--- src/rtl/seg_pkg.sv ---
`default_nettype none
// ============================================================================
//  Module   : seg_pkg
//  Purpose  : Shared 7-segment definitions for the hex counter/scan display.
//             SEG_OFF   - glyph with every segment dark (active-high sense)
//             hex_to_seg - nibble to {g,f,e,d,c,b,a} glyph, full 0-F set
//  Revision : 1.0  initial release
// ============================================================================
package seg_pkg;

   localparam logic [6:0] SEG_OFF = 7'h00;

   function automatic logic [6:0] hex_to_seg(input logic [3:0] nibble);
      logic [6:0] w_glyph;
      case (nibble)
         4'h0:    w_glyph = 7'h3f;
         4'h1:    w_glyph = 7'h06;
         4'h2:    w_glyph = 7'h5b;
         4'h3:    w_glyph = 7'h4f;
         4'h4:    w_glyph = 7'h66;
         4'h5:    w_glyph = 7'h6d;
         4'h6:    w_glyph = 7'h7d;
         4'h7:    w_glyph = 7'h07;
         4'h8:    w_glyph = 7'h7f;
         4'h9:    w_glyph = 7'h6f;
         4'ha:    w_glyph = 7'h77;
         4'hb:    w_glyph = 7'h7c;
         4'hc:    w_glyph = 7'h39;
         4'hd:    w_glyph = 7'h5e;
         4'he:    w_glyph = 7'h79;
         default: w_glyph = 7'h71;
      endcase
      return w_glyph;
   endfunction

endpackage
`default_nettype wire

--- src/rtl/key_debounce.sv ---
`default_nettype none
// ============================================================================
//  Module   : key_debounce
//  Purpose  : Synchronises and debounces one raw push-key (pressed = 0) and
//             emits a single-clock pulse on each accepted press.
//  Ports    : clk         system clock
//             rst_n       asynchronous active-low reset
//             key_raw     raw asynchronous key level
//             press_pulse 1-clk pulse on accepted 1->0 transition
//             key_level   accepted (debounced) key level, 1 = released
//  Revision : 1.0  initial release
// ============================================================================
module key_debounce #(
   parameter int DEB_CYCLES = 65535
) (
   input  logic clk,
   input  logic rst_n,
   input  logic key_raw,
   output logic press_pulse,
   output logic key_level
);

   localparam int                 c_CNT_W  = $clog2(DEB_CYCLES + 1);
   localparam logic [c_CNT_W-1:0] c_STABLE = c_CNT_W'(DEB_CYCLES - 1);

   logic [1:0]         r_sync;
   logic               r_sync_prev;
   logic [c_CNT_W-1:0] r_cnt;
   logic               r_level;
   logic               r_pulse;

   logic w_synced;
   logic w_changed;
   logic w_stable;

   assign w_synced  = r_sync[1];
   assign w_changed = w_synced ^ r_sync_prev;
   // r_cnt holds how many earlier consecutive cycles carried the current
   // synced level, so this cycle is sample number DEB_CYCLES when it equals
   // DEB_CYCLES-1 and no change is seen now.
   assign w_stable  = !w_changed && (r_cnt >= c_STABLE);

   always_ff @(posedge clk or negedge rst_n) begin
      if (!rst_n) begin
         r_sync      <= 2'b11;
         r_sync_prev <= 1'b1;
         r_cnt       <= '0;
         r_level     <= 1'b1;
         r_pulse     <= 1'b0;
      end else begin
         r_sync      <= {r_sync[0], key_raw};
         r_sync_prev <= w_synced;
         if (w_changed) begin
            r_cnt <= c_CNT_W'(1);
         end else if (r_cnt < c_STABLE) begin
            r_cnt <= r_cnt + c_CNT_W'(1);
         end
         // Pulse only on an accepted released->pressed change; r_level
         // updates on the same edge so the pulse cannot repeat.
         r_pulse <= w_stable && r_level && !w_synced;
         if (w_stable) begin
            r_level <= w_synced;
         end
      end
   end

   assign press_pulse = r_pulse;
   assign key_level   = r_level;

endmodule
`default_nettype wire

--- src/rtl/seg_hex_counter_scan.sv ---
`default_nettype none
// ============================================================================
//  Module   : seg_hex_counter_scan
//  Purpose  : Key-driven hex up/down counter of DIGITS nibbles, scanned onto
//             a time-multiplexed common-segment 7-segment display.
//  Ports    : clk      system clock
//             rst_n    asynchronous active-low reset
//             key_inc  raw increment key, pressed = 0
//             key_dec  raw decrement key, pressed = 0
//             clr      synchronous clear of the count, active-high
//             seg_led  {dp,g,f,e,d,c,b,a}, dp always off
//             dig_sel  one-hot digit enable, bit 0 = least significant nibble
//             count_o  current count value
//  Revision : 1.0  initial release
// ============================================================================
module seg_hex_counter_scan
   import seg_pkg::*;
#(
   parameter int DIGITS      = 4,
   parameter int DEB_CYCLES  = 65535,
   parameter int SCAN_DIV    = 1000,
   parameter int SEG_ACT_LOW = 0,
   parameter int DIG_ACT_LOW = 0
) (
   input  logic                  clk,
   input  logic                  rst_n,
   input  logic                  key_inc,
   input  logic                  key_dec,
   input  logic                  clr,
   output logic [7:0]            seg_led,
   output logic [DIGITS-1:0]     dig_sel,
   output logic [4*DIGITS-1:0]   count_o
);

   localparam int c_CW    = 4 * DIGITS;
   localparam int c_IDX_W = (DIGITS > 1) ? $clog2(DIGITS) : 1;
   localparam int c_DIV_W = $clog2(SCAN_DIV);

   logic w_inc_pulse;
   logic w_dec_pulse;
   logic w_unused_levels_inc;
   logic w_unused_levels_dec;

   key_debounce #(.DEB_CYCLES(DEB_CYCLES)) u_inc (
      .clk         (clk),
      .rst_n       (rst_n),
      .key_raw     (key_inc),
      .press_pulse (w_inc_pulse),
      .key_level   (w_unused_levels_inc)
   );

   key_debounce #(.DEB_CYCLES(DEB_CYCLES)) u_dec (
      .clk         (clk),
      .rst_n       (rst_n),
      .key_raw     (key_dec),
      .press_pulse (w_dec_pulse),
      .key_level   (w_unused_levels_dec)
   );

   // ------------------------------------------------------------------------
   // Counter: modulo 16**DIGITS falls out of the register width.
   // ------------------------------------------------------------------------
   logic [c_CW-1:0] r_count;

   always_ff @(posedge clk or negedge rst_n) begin
      if (!rst_n) begin
         r_count <= '0;
      end else if (clr) begin
         r_count <= '0;
      end else if (w_inc_pulse && w_dec_pulse) begin
         r_count <= r_count;
      end else if (w_inc_pulse) begin
         r_count <= r_count + c_CW'(1);
      end else if (w_dec_pulse) begin
         r_count <= r_count - c_CW'(1);
      end
   end

   // ------------------------------------------------------------------------
   // Scan divider and digit index. r_idx names the digit that is loaded into
   // the output registers at the coming tick, so the first tick after reset
   // lights digit 0.
   // ------------------------------------------------------------------------
   logic [c_DIV_W-1:0] r_div;
   logic [c_IDX_W-1:0] r_idx;
   logic               w_tick;

   assign w_tick = (r_div == c_DIV_W'(SCAN_DIV - 1));

   always_ff @(posedge clk or negedge rst_n) begin
      if (!rst_n) begin
         r_div <= '0;
         r_idx <= '0;
      end else begin
         r_div <= w_tick ? '0 : r_div + c_DIV_W'(1);
         if (w_tick) begin
            r_idx <= (r_idx == c_IDX_W'(DIGITS - 1)) ? '0 : r_idx + c_IDX_W'(1);
         end
      end
   end

   // Nibble select and one-hot decode of the slot being loaded.
   logic [3:0]        w_nibble;
   logic [DIGITS-1:0] w_onehot;

   always_comb begin
      w_nibble = 4'h0;
      w_onehot = '0;
      for (int i = 0; i < DIGITS; i++) begin
         if (r_idx == c_IDX_W'(i)) begin
            w_nibble    = r_count[i*4 +: 4];
            w_onehot[i] = 1'b1;
         end
      end
   end

   // ------------------------------------------------------------------------
   // Output registers, held between ticks; kept in active-high sense and
   // inverted at the pins when the board needs it.
   // ------------------------------------------------------------------------
   logic [7:0]        r_seg;
   logic [DIGITS-1:0] r_dig;

   always_ff @(posedge clk or negedge rst_n) begin
      if (!rst_n) begin
         r_seg <= {1'b0, SEG_OFF};
         r_dig <= '0;
      end else if (w_tick) begin
         r_seg <= {1'b0, hex_to_seg(w_nibble)};
         r_dig <= w_onehot;
      end
   end

   assign seg_led = (SEG_ACT_LOW != 0) ? ~r_seg : r_seg;
   assign dig_sel = (DIG_ACT_LOW != 0) ? ~r_dig : r_dig;
   assign count_o = r_count;

endmodule
`default_nettype wire
--- config.mk ---
export PLATFORM = ihp-sg13g2
export DESIGN_NAME = seg_hex_counter_scan
export DESIGN_NICKNAME = d
export VERILOG_FILES = /design/src/rtl/seg_pkg.sv /design/src/rtl/key_debounce.sv /design/src/rtl/seg_hex_counter_scan.sv
export SDC_FILE = /design/constraint.sdc
export NUM_CORES = 1
export LEC_CHECK = 0
export BUFFER_PORTS_ARGS = -buffer_cell sg13g2_buf_4
export CORE_ASPECT_RATIO = 1.2
export CORE_MARGIN = 20
export CORE_UTILIZATION = 60
export DETAILED_ROUTE_END_ITERATION = 8
export PLACE_DENSITY_LB_ADDON = 0.12
export SLEW_MARGIN = 20
export SYNTH_ARGS = -nofsm -noshare
export SYNTH_HDL_FRONTEND = slang
export SYNTH_HIERARCHICAL = 1
export SYNTH_SLANG_ARGS = --single-unit
--- constraint.sdc ---
create_clock -name clk -period 2.6 [get_ports clk]
set_input_delay 0.13 -clock clk [delete_from_list [all_inputs] [get_ports clk]]
set_output_delay 0.13 -clock clk [all_outputs]
set_load 0.01 [all_outputs]
# Yosys cells after proc, flatten, opt, wreduce, memory -nomap -nowiden
# Memory sizes are Yosys's and may differ from the RTL's. A register that Yosys moved wholly into a read port is not among the register bits.
# Cells that the tools add are included.
# word_totals
reg_bits,74
wordCells,67
mem_bits_ro,112
memories,1
out_inout_bits,28
input_bits,5
# mem_list
memory,words,width,read_ports,rd_ports_with_merged_regs,wr,line,source
(no name shown),16,7,1,1,0,seg_pkg.sv:15,case (nibble)
# op_classes
n_mux,18
eq_ne,5
reduce_logical,17
n_bitwise,2
add_sub_neg,6
order_cmp,4
# ops
operator,n
16-bit 2-to-1 mux,8
"16-bit by 1-bit adder with 16-bit output, second input constant",3
"16-bit greater-or-equal comparator, second input constant",2
"16-bit < comparator, second input constant",2
4-bit 2-to-1 mux,4
"16-bit by 1-bit subtractor with 16-bit output, second input constant",1
"10-bit by 1-bit adder with 10-bit output, second input constant",1
"10-bit == test, second input constant",1
10-bit 2-to-1 mux,1
1-bit logical AND,7
1-bit zero test,5
"2-bit == test, second input constant",2
1-bit 2-to-1 mux,4
2-bit nonzero test,2
3-bit nonzero test,1
"2-bit by 1-bit adder with 2-bit output, second input constant",1
"2-bit by 1-bit == test with 1-bit output, second input constant",1
2-bit zero test,1
2-bit 2-to-1 mux,1
"2-bit inequality test, second input constant",1
2-bit AND reduction,1
1-bit XOR,2

# Logic depth before layout (Yosys ltp)
# Gate-level depths: netlist of run 1.
# depth
ltp_word,5
mapped_depth,8
mapped_depth_nobuf,5

# Cells and area by module
# Netlist of run 1, hierarchy kept.
# modules_own_cells
mod,area_each_um2,instances,cells_per_inst,seq_area_each_um2
seg_hex_counter_scan,4069.6,1,245,1910.6
key_debounce,1841.6,2,99,1028.8

# Worst setup path after synthesis of run 1
# Ideal clock, no wire load.
# synth_timing
kind,register to register
from,reg r_div[0]
to,"reg r_seg[0], in the netlist seg_led[0]"
setup_ps,119
synth_period_minus_slack_ps,1179
path_stages_with_launch,8
t_required_ps,2481
arrival_time_ps,1060
setup_slack_ps,1421
n_path_buf,3
cell_sequence,dfrbpq_1 -> and3_1 -> buf_8 -> nand4_1 -> or3_1 -> buf_4 -> buf_4 -> a21o_1
# synth_between
elab_chain_cells,1
# synth_lines
item,line,source
start: declaration,seg_hex_counter_scan.sv:84,logic [c_DIV_W-1:0] r_div;
start signal: assignment,seg_hex_counter_scan.sv:95,r_div <= w_tick ? '0 : r_div + c_DIV_W'(1);
10-bit == test,seg_hex_counter_scan.sv:88,assign w_tick = (r_div == c_DIV_W'(SCAN_DIV - 1));
end: declaration,seg_hex_counter_scan.sv:121,logic [7:0] r_seg;
# No other way between the ends.
# A chain may end at the register's enable or synchronous reset.

# Final worst setup path of run 1
# layout_timing
from,reg r_div[0]
to,"reg r_dig[0], in the netlist dig_sel[0]"
# layout_between
elab_chain_cells,1
# layout_lines
item,line,source
10-bit == test,seg_hex_counter_scan.sv:88,
end signal: assignment,seg_hex_counter_scan.sv:130,r_dig <= w_onehot;
end: declaration,seg_hex_counter_scan.sv:122,logic [DIGITS-1:0] r_dig;
# No other way between the ends.

==> results of run 1 <==
## state kept, by name, summed over array words and instances (netlist names)
signal	flops
u_dec/r_cnt	16
u_inc/key_level	1
u_dec/key_level	1
u_inc/r_sync_prev	1
u_inc/r_sync	2
u_inc/r_cnt	16
u_dec/r_sync	2
count_o	16
dig_sel	4
u_inc/press_pulse	1
seg_led	7
r_div	10
u_dec/press_pulse	1
r_idx	2
u_dec/r_sync_prev	1
## layer usage
metal / up-vias / part of all wire (%) / global-route usage, %
Metal5: - / 0.024 / 0
Metal4: 2 / 4.0 / 0.0593
Metal3: 106 / 39 / 10.6
Metal2: 1563 / 57 / 21.0
Metal1: 1774 / - / -
## final cells by class
| type | instances | area (sq um) | share of cell area, % |
|---|---|---|---|
| Clock buffer | 17 | 392 | 4.47 |
| Inverter | 15 | 81.6 | 0.931 |
| Timing Repair Buffer | 71 | 777 | 8.86 |
| Multi-Input combinational cell | 322 | 3460 | 39.5 |
| Clock inverter | 15 | 81.6 | 0.931 |
| Sequential cell | 81 | 3970 | 45.3 |
| Tie cell | 1 | 7.26 | 0.0828 |
## power groups by stage
stage / Sequential (mW) / Clock [mW] / Combinational [mW]
after floorplan: 1.73 / 0 / 0.0270
after global placement: 1.73 / 0 / 0.0578
after detailed placement: 1.73 / 0 / 0.0598
after CTS: 1.71 / 0.845 / 0.0634
after global routing: 1.71 / 0.893 / 0.0708
final: 1.71 / 0.826 / 0.0627
## worst max-delay path by stage
| stage | endpoint | depth (start not counted) |
|---|---|---|
| finish | dig_sel[0] | 6 |
| CTS | dig_sel[0] | 6 |
| detailed placement | dig_sel[0] | 6 |
| global route | dig_sel[0] | 6 |
| global placement | dig_sel[0] | 6 |
| floorplan | seg_led[0] | 7 |
## cells in the final DEF, fill, tap and decap left out, types with 7 or more instances in the layout
master     n
o21ai_1   37
xnor2_1   14
xor2_1    12
buf_4     32
buf_1     36
nand4_1   16
nand3_1   21
dfrbpq_1  81
nor2_1    35
a21oi_1   38
or3_1      8
buf_8     16
mux2_1    14
and4_1    10
inv_1     30
nand2b_1   8
and2_1    22
nor3_1    12
nor2b_1    7
nand2_1   30
## timing repair
action / 4_1_cts / 5_1_grt
gates resized for setup: 0 / 0
endpoints found under the hold margin: 8 / 0
setup buffers: 0 / 0
hold buffers: 4 / 0
## worst reg2reg max path, stage by stage, from the launching register on
cell	delay, ns
dfrbpq_1	0.21
and3_1	0.21
nand4_1	0.31
or3_1	0.28
buf_1	0.16
nor3_1	0.18
a21o_1	0.12
==> impl_results.md, run 1 <==
* CTS tree: done
* R2R Setup Slk at 1.03 ns
* Worst Setup SP: r_div[0]
* Layout area overhead at 13.2%
* Number of port buffers at 31
* Skew final at 0.00505 ns
* Well tap count at 0
* Post-route insts no fill at about 520
* Period minus WS final at about 1.6 ns
* Metal4 WL at about 500 um
* Largest net degree at the start of global routing at 17
* IO Count at 33
* Clock network fraction of total power at between 30% and 40%
* Post-DP Area at roughly 0.0082 sq mm
* Routed wire per std cell at 23.7 um
* Die Ht at 164 um
* Final nets at ~510
* CP Class: reg -> reg
* CP endpoint kind: register
* Leakage power at 285 nW
* CP startpoint kind: register
* Yosys Warn Count at 5
* First-pass GRT wire length at between 20000 and 25000 um
* DRC Markers at 0
* Cell internal pwr at 2.20 mW
* Largest buffer count on any clock path at 2
* Synthesized area at just under 0.008 sq mm
* Max-slew violation count at 0
* Crit-path max FO at 7
* CP max stage cell: nand4_1
* Worst path bufs/invs at 1
* PwrDens at roughly 300 mW/mm^2
* FF-to-FF path depth at 6
* Starting density of the core at approximately 62%
* Min-Delay Endpoint: u_dec/r_sync[1]
* Worst path required time at about 2.8 ns
* Combinational power share at ~2.4%
* Status: finished with violations
* RSZ-0062 raised after global routing: false
* Clock Sinks at 81
* Metal3 routed WL at between 4000 and 5000 um
* Slew HR at 88.3%
* Total number of vias at between 3000 and 4000
* Clock root cell: buf_4
* Failing checks: fanout limit
* Max Cap Viol at 0
* Worst-margin pin slew at 0.294 ns
* Die area at between 0.02 and 0.025 sq mm
* Fraction of power spent switching nets at 15.3%
* Max-fanout violation count at 1
* Via density at between 6 and 7
* RR Startpoint: r_div[0]
* Drt initial violations at between 200 and 250
* Syn nets at 446
* Clk pin slew, worst setup/hold paths at around 0.030 ns
* Mean Syn Cell Area at about 18 sq um
* Worst path top cell family by delay: simple AND/OR/NAND/NOR gates
* Max stage delay on crit path at around 0.31 ns
* Detailed Route WL at about 12000 um
* Worst-skew pair later-pin latency at approximately 0.34 ns
* Data arrival time of the worst path at around 1.8 ns
* H-tree levels at 4
* Chip Width at around 140 um
* Final period utilization at about three fifths
* Worst vdd ir at between 2000 and 2500 uV
* Gate Count Post-Synth at 441
* Number of antenna cells inserted at 0
* Vias in the first global route at between 3000 and 4000
* Drt first pass iters at 4
* TNS Setup at 0 ns
* Initial antenna violation count at 0
* Post-route cell area at between 0.008 and 0.009 sq mm
* Worst r2r dst: dig_sel[0]
* F_max at between 600 and 700 MHz
* Gpl congestion at 0.467
* Setup Viol. Count Final at 0
* Hold depth at 0
* Final Hold Viols at 0
* Share of layout cells above drive strength 1 at between 10% and 20%
* Seq pwr share at 65.8%
* Fin worst setup slack at between 1 and 1.5 ns
* GR Overflow Total at 0
* Pre-CTS setup slack at between 1 and 1.5 ns
* Total Power at around 2.6 mW
* Post-DP HPWL at ~9200 um
* HP Start: u_dec/r_sync[0]
* TritonCTS Buffers at 17
* Post-Place Cells at 486
* Site Rows at 32
* Final core occ at 70.2%
* Sw Pwr at 398 uW
* Core region area at around 0.012 sq mm
* Hold WC Path Type: reg -> reg
* Worst-path cell chain: and3_1, nand4_1, or3_1, buf_1, nor3_1, a21o_1
* FILL cells at between 500 and 600
* Metal2 Wirelength at approximately 7100 um
* GRT Util Overall at 7.64%
* Final hold slack at 0.194 ns
* Antenna Violating Nets Remaining at 0
No activity file was read; power rests on OpenSTA's default activity.
==> inputs of run 2 (changes only) <==
Clock period 2.6 ns to 1.45 ns, I/O delays scaled along.
==> run 2 against run 1 <==
Against the previous run:
- the flow still finishes with violations (fanout limit)
- cell area rose by 0.68%
- sequential power grew 80%
- maximum frequency grew 17%
- largest cell class unchanged
==> impl_results.md, run 2 (synthesis results as in run 1) <==
* Status: finished with violations (unchanged)
* CP Class: reg -> reg (unchanged)
* H-tree levels at 4 (unchanged)
* Hold WC Path Type: reg -> reg (unchanged)
* Core region area at 0.0125 sq mm (unchanged)
* Vias in the first global route at 3391 (was 3375)
* Seq pwr share at 66.0% (was 65.8%)
* CP startpoint kind: register (unchanged)
* F_max at 743 MHz (was 636 MHz)
* Leakage power at 280 nW (was 285 nW)
* Max-slew violation count at 0 (unchanged)
* Clk pin slew, worst setup/hold paths at 0.03 ns (about the same)
* FF/Latch Area at 0.00397 sq mm (unchanged)
* Clock Sinks at 81 (unchanged)
* Chip Width at 144 um (unchanged)
* Starting density of the core at 62.0% (unchanged)
* Die area at 0.0236 sq mm (unchanged)
* Metal4 WL at 383 um (was 492 um)
* Share of layout cells above drive strength 1 at 11.3% (was 11.1%)
* Post-DP HPWL at 9330 um (was 9170 um)
* Via density at 6.50 (was 6.60)
* DRC Markers at 0 (unchanged)
* GRT Util Overall at 7.78% (was 7.64%)
* Layout area overhead at 14.0% (was 13.2%)
* Die Ht at 164 um (unchanged)
* Antenna Violating Nets Remaining at 0 (unchanged)
* Fraction of power spent switching nets at 15.1% (was 15.3%)
* GR Overflow Total at 0 (unchanged)
* Max-fanout violation count at 1 (unchanged)
* Total number of vias at 3441 (was 3445)
* CTS tree: done (unchanged)
* Sw Pwr at 703 uW (was 398 uW)
* Final Hold Viols at 0 (unchanged)
* Final period utilization at 92.9% (was 60.5%)
* Period minus WS final at 1.35 ns (was 1.57 ns)
* Max Cap Viol at 0 (unchanged)
* IO Count at 33 (unchanged)
* Worst-margin pin slew at 0.259 ns (was 0.294 ns)
* Worst vdd ir at 3980 uV (was 2020 uV)
* Worst path required time at 1.66 ns (was 2.82 ns)
* Worst-skew pair later-pin latency at 0.34 ns (about the same)
* Slew HR at 89.7% (was 88.3%)
* Cell internal pwr at 3.95 mW (was 2.20 mW)
* First-pass GRT wire length at 20900 um (was 20600 um)
* Most frequent cells in the layout: dfrbpq_1 (81), buf_1 (41), a21oi_1 (38) (was dfrbpq_1 (81), a21oi_1 (38), o21ai_1 (37))
* Area of the multi-input gates at 0.00346 sq mm (unchanged)
* Metal3 routed WL at 5000 um (was 4810 um)
* Well tap count at 0 (unchanged)
* PwrDens at 527 mW/mm^2 (was 297 mW/mm^2)
* Final nets at 521 (was 514)
* Gpl congestion at 0.466 (was 0.467)
* Most common cell after layout, fill and taps aside: dfrbpq_1 (unchanged)
* FILL cells at 569 (was 564)
* Combinational power share at 2.5% (was 2.4%)
* Skew final at 0.00568 ns (was 0.00505 ns)
* Drt initial violations at 215 (was 217)
* Routed wire per std cell at 23.4 um (was 23.7 um)
* Post-DP Area at 0.00829 sq mm (was 0.00823 sq mm)
* TritonCTS Buffers at 17 (unchanged)
* Largest net degree at the start of global routing at 17 (unchanged)
* Failing checks: fanout limit (unchanged)
* CP endpoint kind: register (unchanged)
* Number of antenna cells inserted at 0 (unchanged)
* Data arrival time of the worst path at 1.56 ns (was 1.79 ns)
* Setup Viol. Count Final at 0 (unchanged)
* Post-route cell area at 0.00883 sq mm (was 0.00877 sq mm)
* Site Rows at 32 (unchanged)
* Initial antenna violation count at 0 (unchanged)
* Clock network fraction of total power at 31.5% (was 31.8%)
* TNS Setup at 0 ns (unchanged)
* Clock root cell: buf_4 (unchanged)
* Number of port buffers at 31 (unchanged)
* Detailed Route WL at 12400 um (about the same)
* Drt first pass iters at 4 (unchanged)
* RSZ-0062 raised after global routing: false (unchanged)
* Metal2 Wirelength at 7020 um (was 7070 um)
* Count of cells resized by post-cts repair at 0 (unchanged)
* Largest buffer count on any clock path at 2 (unchanged)
* Crit-path max FO at 8 (was 7)
* R2R Setup Slk at 0.10 ns (was 1.03 ns)
[run 2: worst max-delay path: stages (launching register included)]
cell      delay [ns]
dfrbpq_1        0.22
and3_1          0.20
nand4_1         0.27
or3_1           0.29
buf_1           0.15
nand2_1         0.06
o21ai_1         0.04
[run 2: path summary, 6_finish.rpt]
kind / from / endpoint / depth (start not counted)
max reg2reg: r_div[0] / dig_sel[2] / 6
max in group asynchronous: rst_n / u_inc/key_level / 4
min in group asynchronous: rst_n / u_inc/r_cnt[4] / 2
min reg2reg: u_dec/r_sync[0] / u_dec/r_sync[1] / 0
max: r_div[0] / dig_sel[2] / 6
min: u_dec/r_sync[0] / u_dec/r_sync[1] / 0
[run 2: power by group through the flow]
stage	combinational (mW)	sequential (mW)	clock, mW
3_3_place_gp	0.107	3.10	0
6_report	0.118	3.07	1.47
3_5_place_dp	0.112	3.10	0
5_1_grt	0.131	3.07	1.60
2_1_floorplan	0.0483	3.10	0
4_1_cts	0.118	3.07	1.50
[run 2: what timing repair did]
| item | in CTS | in global routing |
|---|---|---|
| hold buffers | 4 | 0 |
| setup buffers | 0 | 0 |
| endpoints found under the hold margin | 9 | 0 |
[run 2: layout make-up]
class                      instances  share of cell area, %
multi-input combinational        322                   39.2
sequential                        81                   45.0
inverter                          15                  0.925
clock buffer                      17                   4.44
timing repair buffer              78                   9.48
tie                                1                 0.0822
clock inverter                    15                  0.925
[run 2: routing by layer]
| layer | vias up | track usage [%] | part of all wire, % |
|---|---|---|---|
| Metal4 | 0 | 0 | 3.1 |
| Metal2 | 1568 | 21.8 | 57 |
| Metal5 | - | 0 | 0 |
| Metal3 | 79 | 10.6 | 40 |
| Metal1 | 1794 | - | - |
[run 2: metrics by stage]
step	hold WS, ns	power [mW]	cells	setup WS [ns]	util [%]
finish	0.193	4.66	529	0.103	70.7
global route	0.184	4.80	529	0.00576	70.7
CTS	0.194	4.69	529	0.0856	70.7
detailed placement	0.184	3.21	493	0.122	66.4
global placement	0.185	3.21	493	0.159	66.4
floorplan	0.123	3.15	441	0.271	-
==> inputs of run 3 (changes only) <==
Settings changed: SLEW_MARGIN 20 to not set.
Clock period 1.45 ns to 1.6 ns, I/O delays scaled along.
==> run 3 against run 2 <==
Against the previous run:
- cell area about the same
- largest cell class unchanged
- the run still ends with fanout limit unresolved
- routed wire length down 1.1%
- register-to-register slack better by 0.05 ns
- global-route usage down 0.23 points
- die area unchanged
- power down 9.2%
- highest routed layer is now Metal5
- flip-flop and latch count unchanged
- hold slack about the same
- clock skew about the same
- setup slack better by 0.047 ns
- critical path depth down 1
==> impl_results.md, run 3 (synthesis results as in run 1) <==
* Initial antenna violation count at 0 (unchanged)
* H-tree levels at 4 (unchanged)
* F_max at 690 MHz (was 743 MHz)
* Starting density of the core at 62.0% (unchanged)
* Drt initial violations at 194 (was 215)
* Max stage delay on crit path at 0.37 ns (was 0.29 ns)
* GR Overflow Total at 0 (unchanged)
* Worst-skew pair later-pin latency at 0.33 ns (was 0.34 ns)
* Leakage power at 282 nW (was 280 nW)
* Die Ht at 164 um (unchanged)
* Status: finished with violations (unchanged)
* Data arrival time of the worst path at 1.66 ns (was 1.56 ns)
* Number of port buffers at 31 (unchanged)
* DRC Markers at 0 (unchanged)
* Number of antenna cells inserted at 0 (unchanged)
* Worst vdd ir at 4400 uV (was 3980 uV)
* Failing checks: fanout limit (unchanged)
* Final Hold Viols at 0 (unchanged)
* Most common cell after layout, fill and taps aside: dfrbpq_1 (unchanged)
* Chip Width at 144 um (unchanged)
* CP startpoint kind: register (unchanged)
* RSZ-0062 raised after global routing: false (unchanged)
* Metal4 WL at 347 um (was 383 um)
* Final core occ at 70.7% (about the same)
* Vias in the first global route at 3322 (was 3391)
* Core region area at 0.0125 sq mm (unchanged)
* Setup Viol. Count Final at 0 (unchanged)
* Clk pin slew, worst setup/hold paths at 0.03 ns (about the same)
* CP Class: reg -> reg (unchanged)
* Most frequent cells in the layout: dfrbpq_1 (81), buf_1 (39), a21oi_1 (38) (was dfrbpq_1 (81), buf_1 (41), a21oi_1 (38))
* CP max stage cell: nand4_1 (was or3_1)
* Drt first pass iters at 4 (unchanged)
* Worst-margin pin slew at 0.360 ns (was 0.259 ns)
* Pre-CTS setup slack at 0.210 ns (was 0.122 ns)
* Total number of vias at 3382 (was 3441)
* Largest buffer count on any clock path at 2 (unchanged)
* Final period utilization at 90.6% (was 92.9%)
* Final nets at 520 (was 521)
* TNS Setup at 0 ns (unchanged)
* Max Cap Viol at 0 (unchanged)
* CP endpoint kind: register (unchanged)
* Gpl congestion at 0.467 (was 0.466)
* Via density at 6.41 (was 6.50)
* First-pass GRT wire length at 20400 um (was 20900 um)
* Layout area overhead at 13.9% (was 14.0%)
* Detailed Route WL at 12300 um (was 12400 um)
* Metal3 routed WL at 4910 um (was 5000 um)
* Die area at 0.0236 sq mm (unchanged)
* Crit-path max FO at 7 (was 8)
* Clock Sinks at 81 (unchanged)
* Antenna Violating Nets Remaining at 0 (unchanged)
* CTS tree: done (unchanged)
* Worst-path cell chain: nand4_1, nor4_2, nand4_1, buf_4, a21oi_1 (was and3_1, nand4_1, or3_1, buf_1, nand2_1, o21ai_1)
* GRT Util Overall at 7.55% (was 7.78%)
* Period minus WS final at 1.45 ns (was 1.35 ns)
* Slew HR at 85.7% (was 89.7%)
* Post-DP HPWL at 9050 um (was 9330 um)
* Largest net degree at the start of global routing at 17 (unchanged)
* Site Rows at 32 (unchanged)
* TritonCTS Buffers at 17 (unchanged)
* Max-fanout violation count at 1 (unchanged)
* Routed wire per std cell at 23.2 um (was 23.4 um)
* Skew final at 0.00573 ns (was 0.00568 ns)
* Metal2 Wirelength at 7000 um (was 7020 um)
* Share of layout cells above drive strength 1 at 11.6% (was 11.3%)
* Max-slew violation count at 0 (unchanged)
* IO Count at 33 (unchanged)
* PwrDens at 479 mW/mm^2 (was 527 mW/mm^2)
* Most frequent CP cell: nand4_1
* Hold WC Path Type: reg -> reg (unchanged)
* Well tap count at 0 (unchanged)
* Clock root cell: buf_4 (unchanged)
* Worst path required time at 1.81 ns (was 1.66 ns)
* Fin worst setup slack at 0.151 ns (was 0.103 ns)
[run 3: cell types whose count changed in the layout (fill, tap and decap cells not counted), sizes merged]
cell	previous run	this run
buf	91	90
[run 3: final cells by class]
cell class,count,area [sq um]
Clock buffer,17,392
Timing Repair Buffer,77,831
Clock inverter,15,81.6
Fill cell,574,3660
Multi-Input combinational cell,322,3460
Inverter,15,81.6
Sequential cell,81,3970
Tie cell,1,7.26
[run 3: worst max-delay path: cells and delay by family (launching register included)]
kind | cells | cell delay, ns
and+or+nand+nor | 3 | 0.82
DFF | 1 | 0.25
buffers and inverters | 1 | 0.18
AOI/OAI and AO/OA | 1 | 0.07
[run 3: timing repair]
item / 4_1_cts / 5_1_grt
hold buffers: 4 / 0
resized for setup: 0 / 0
hold endpoints to repair: 9 / 0
setup buffers: 0 / 0
setup endpoints to repair: 0 / 0
[run 3: power breakdown]
| part | internal, mW | switching [mW] |
|---|---|---|
| Sequential | 2.76 | 0.0212 |
| Clock | 0.782 | 0.557 |
| Combinational | 0.0374 | 0.0665 |
[run 3: routing by layer]
metal / vias to the layer above / share of wire (%) / GRT usage [%]
Metal1: 1786 / - / -
Metal2: 1515 / 57 / 21.0
Metal3: 79 / 40 / 10.4
Metal4: 2 / 2.8 / 0
Metal5: - / 0.033 / 0
[run 3: worst paths after layout]
check	start	to	slack, ns	depth (start not counted)
worst max-delay path	u_dec/r_cnt[9]	u_dec/r_cnt[6]	0.15	5
worst min-delay path	u_inc/r_sync[0]	u_inc/r_sync[1]	0.19	0
worst max register to register	u_dec/r_cnt[9]	u_dec/r_cnt[6]	0.15	5
worst min register to register	u_inc/r_sync[0]	u_inc/r_sync[1]	0.19	0
max in group asynchronous	rst_n	seg_led[2]	0.73	4
min in group asynchronous	rst_n	u_dec/r_cnt[13]	0.32	2
[run 3: through the flow]
step           power [mW]  cells  hold slack [ns]  instance area [sq um]
6_report             4.23    528            0.193                   8820
5_1_grt              4.35    528            0.199                   8820
2_1_floorplan        2.85    441            0.131                   7740
3_3_place_gp         2.91    492            0.184                   8280
3_5_place_dp         2.91    492            0.184                   8280
4_1_cts              4.25    528            0.194                   8820
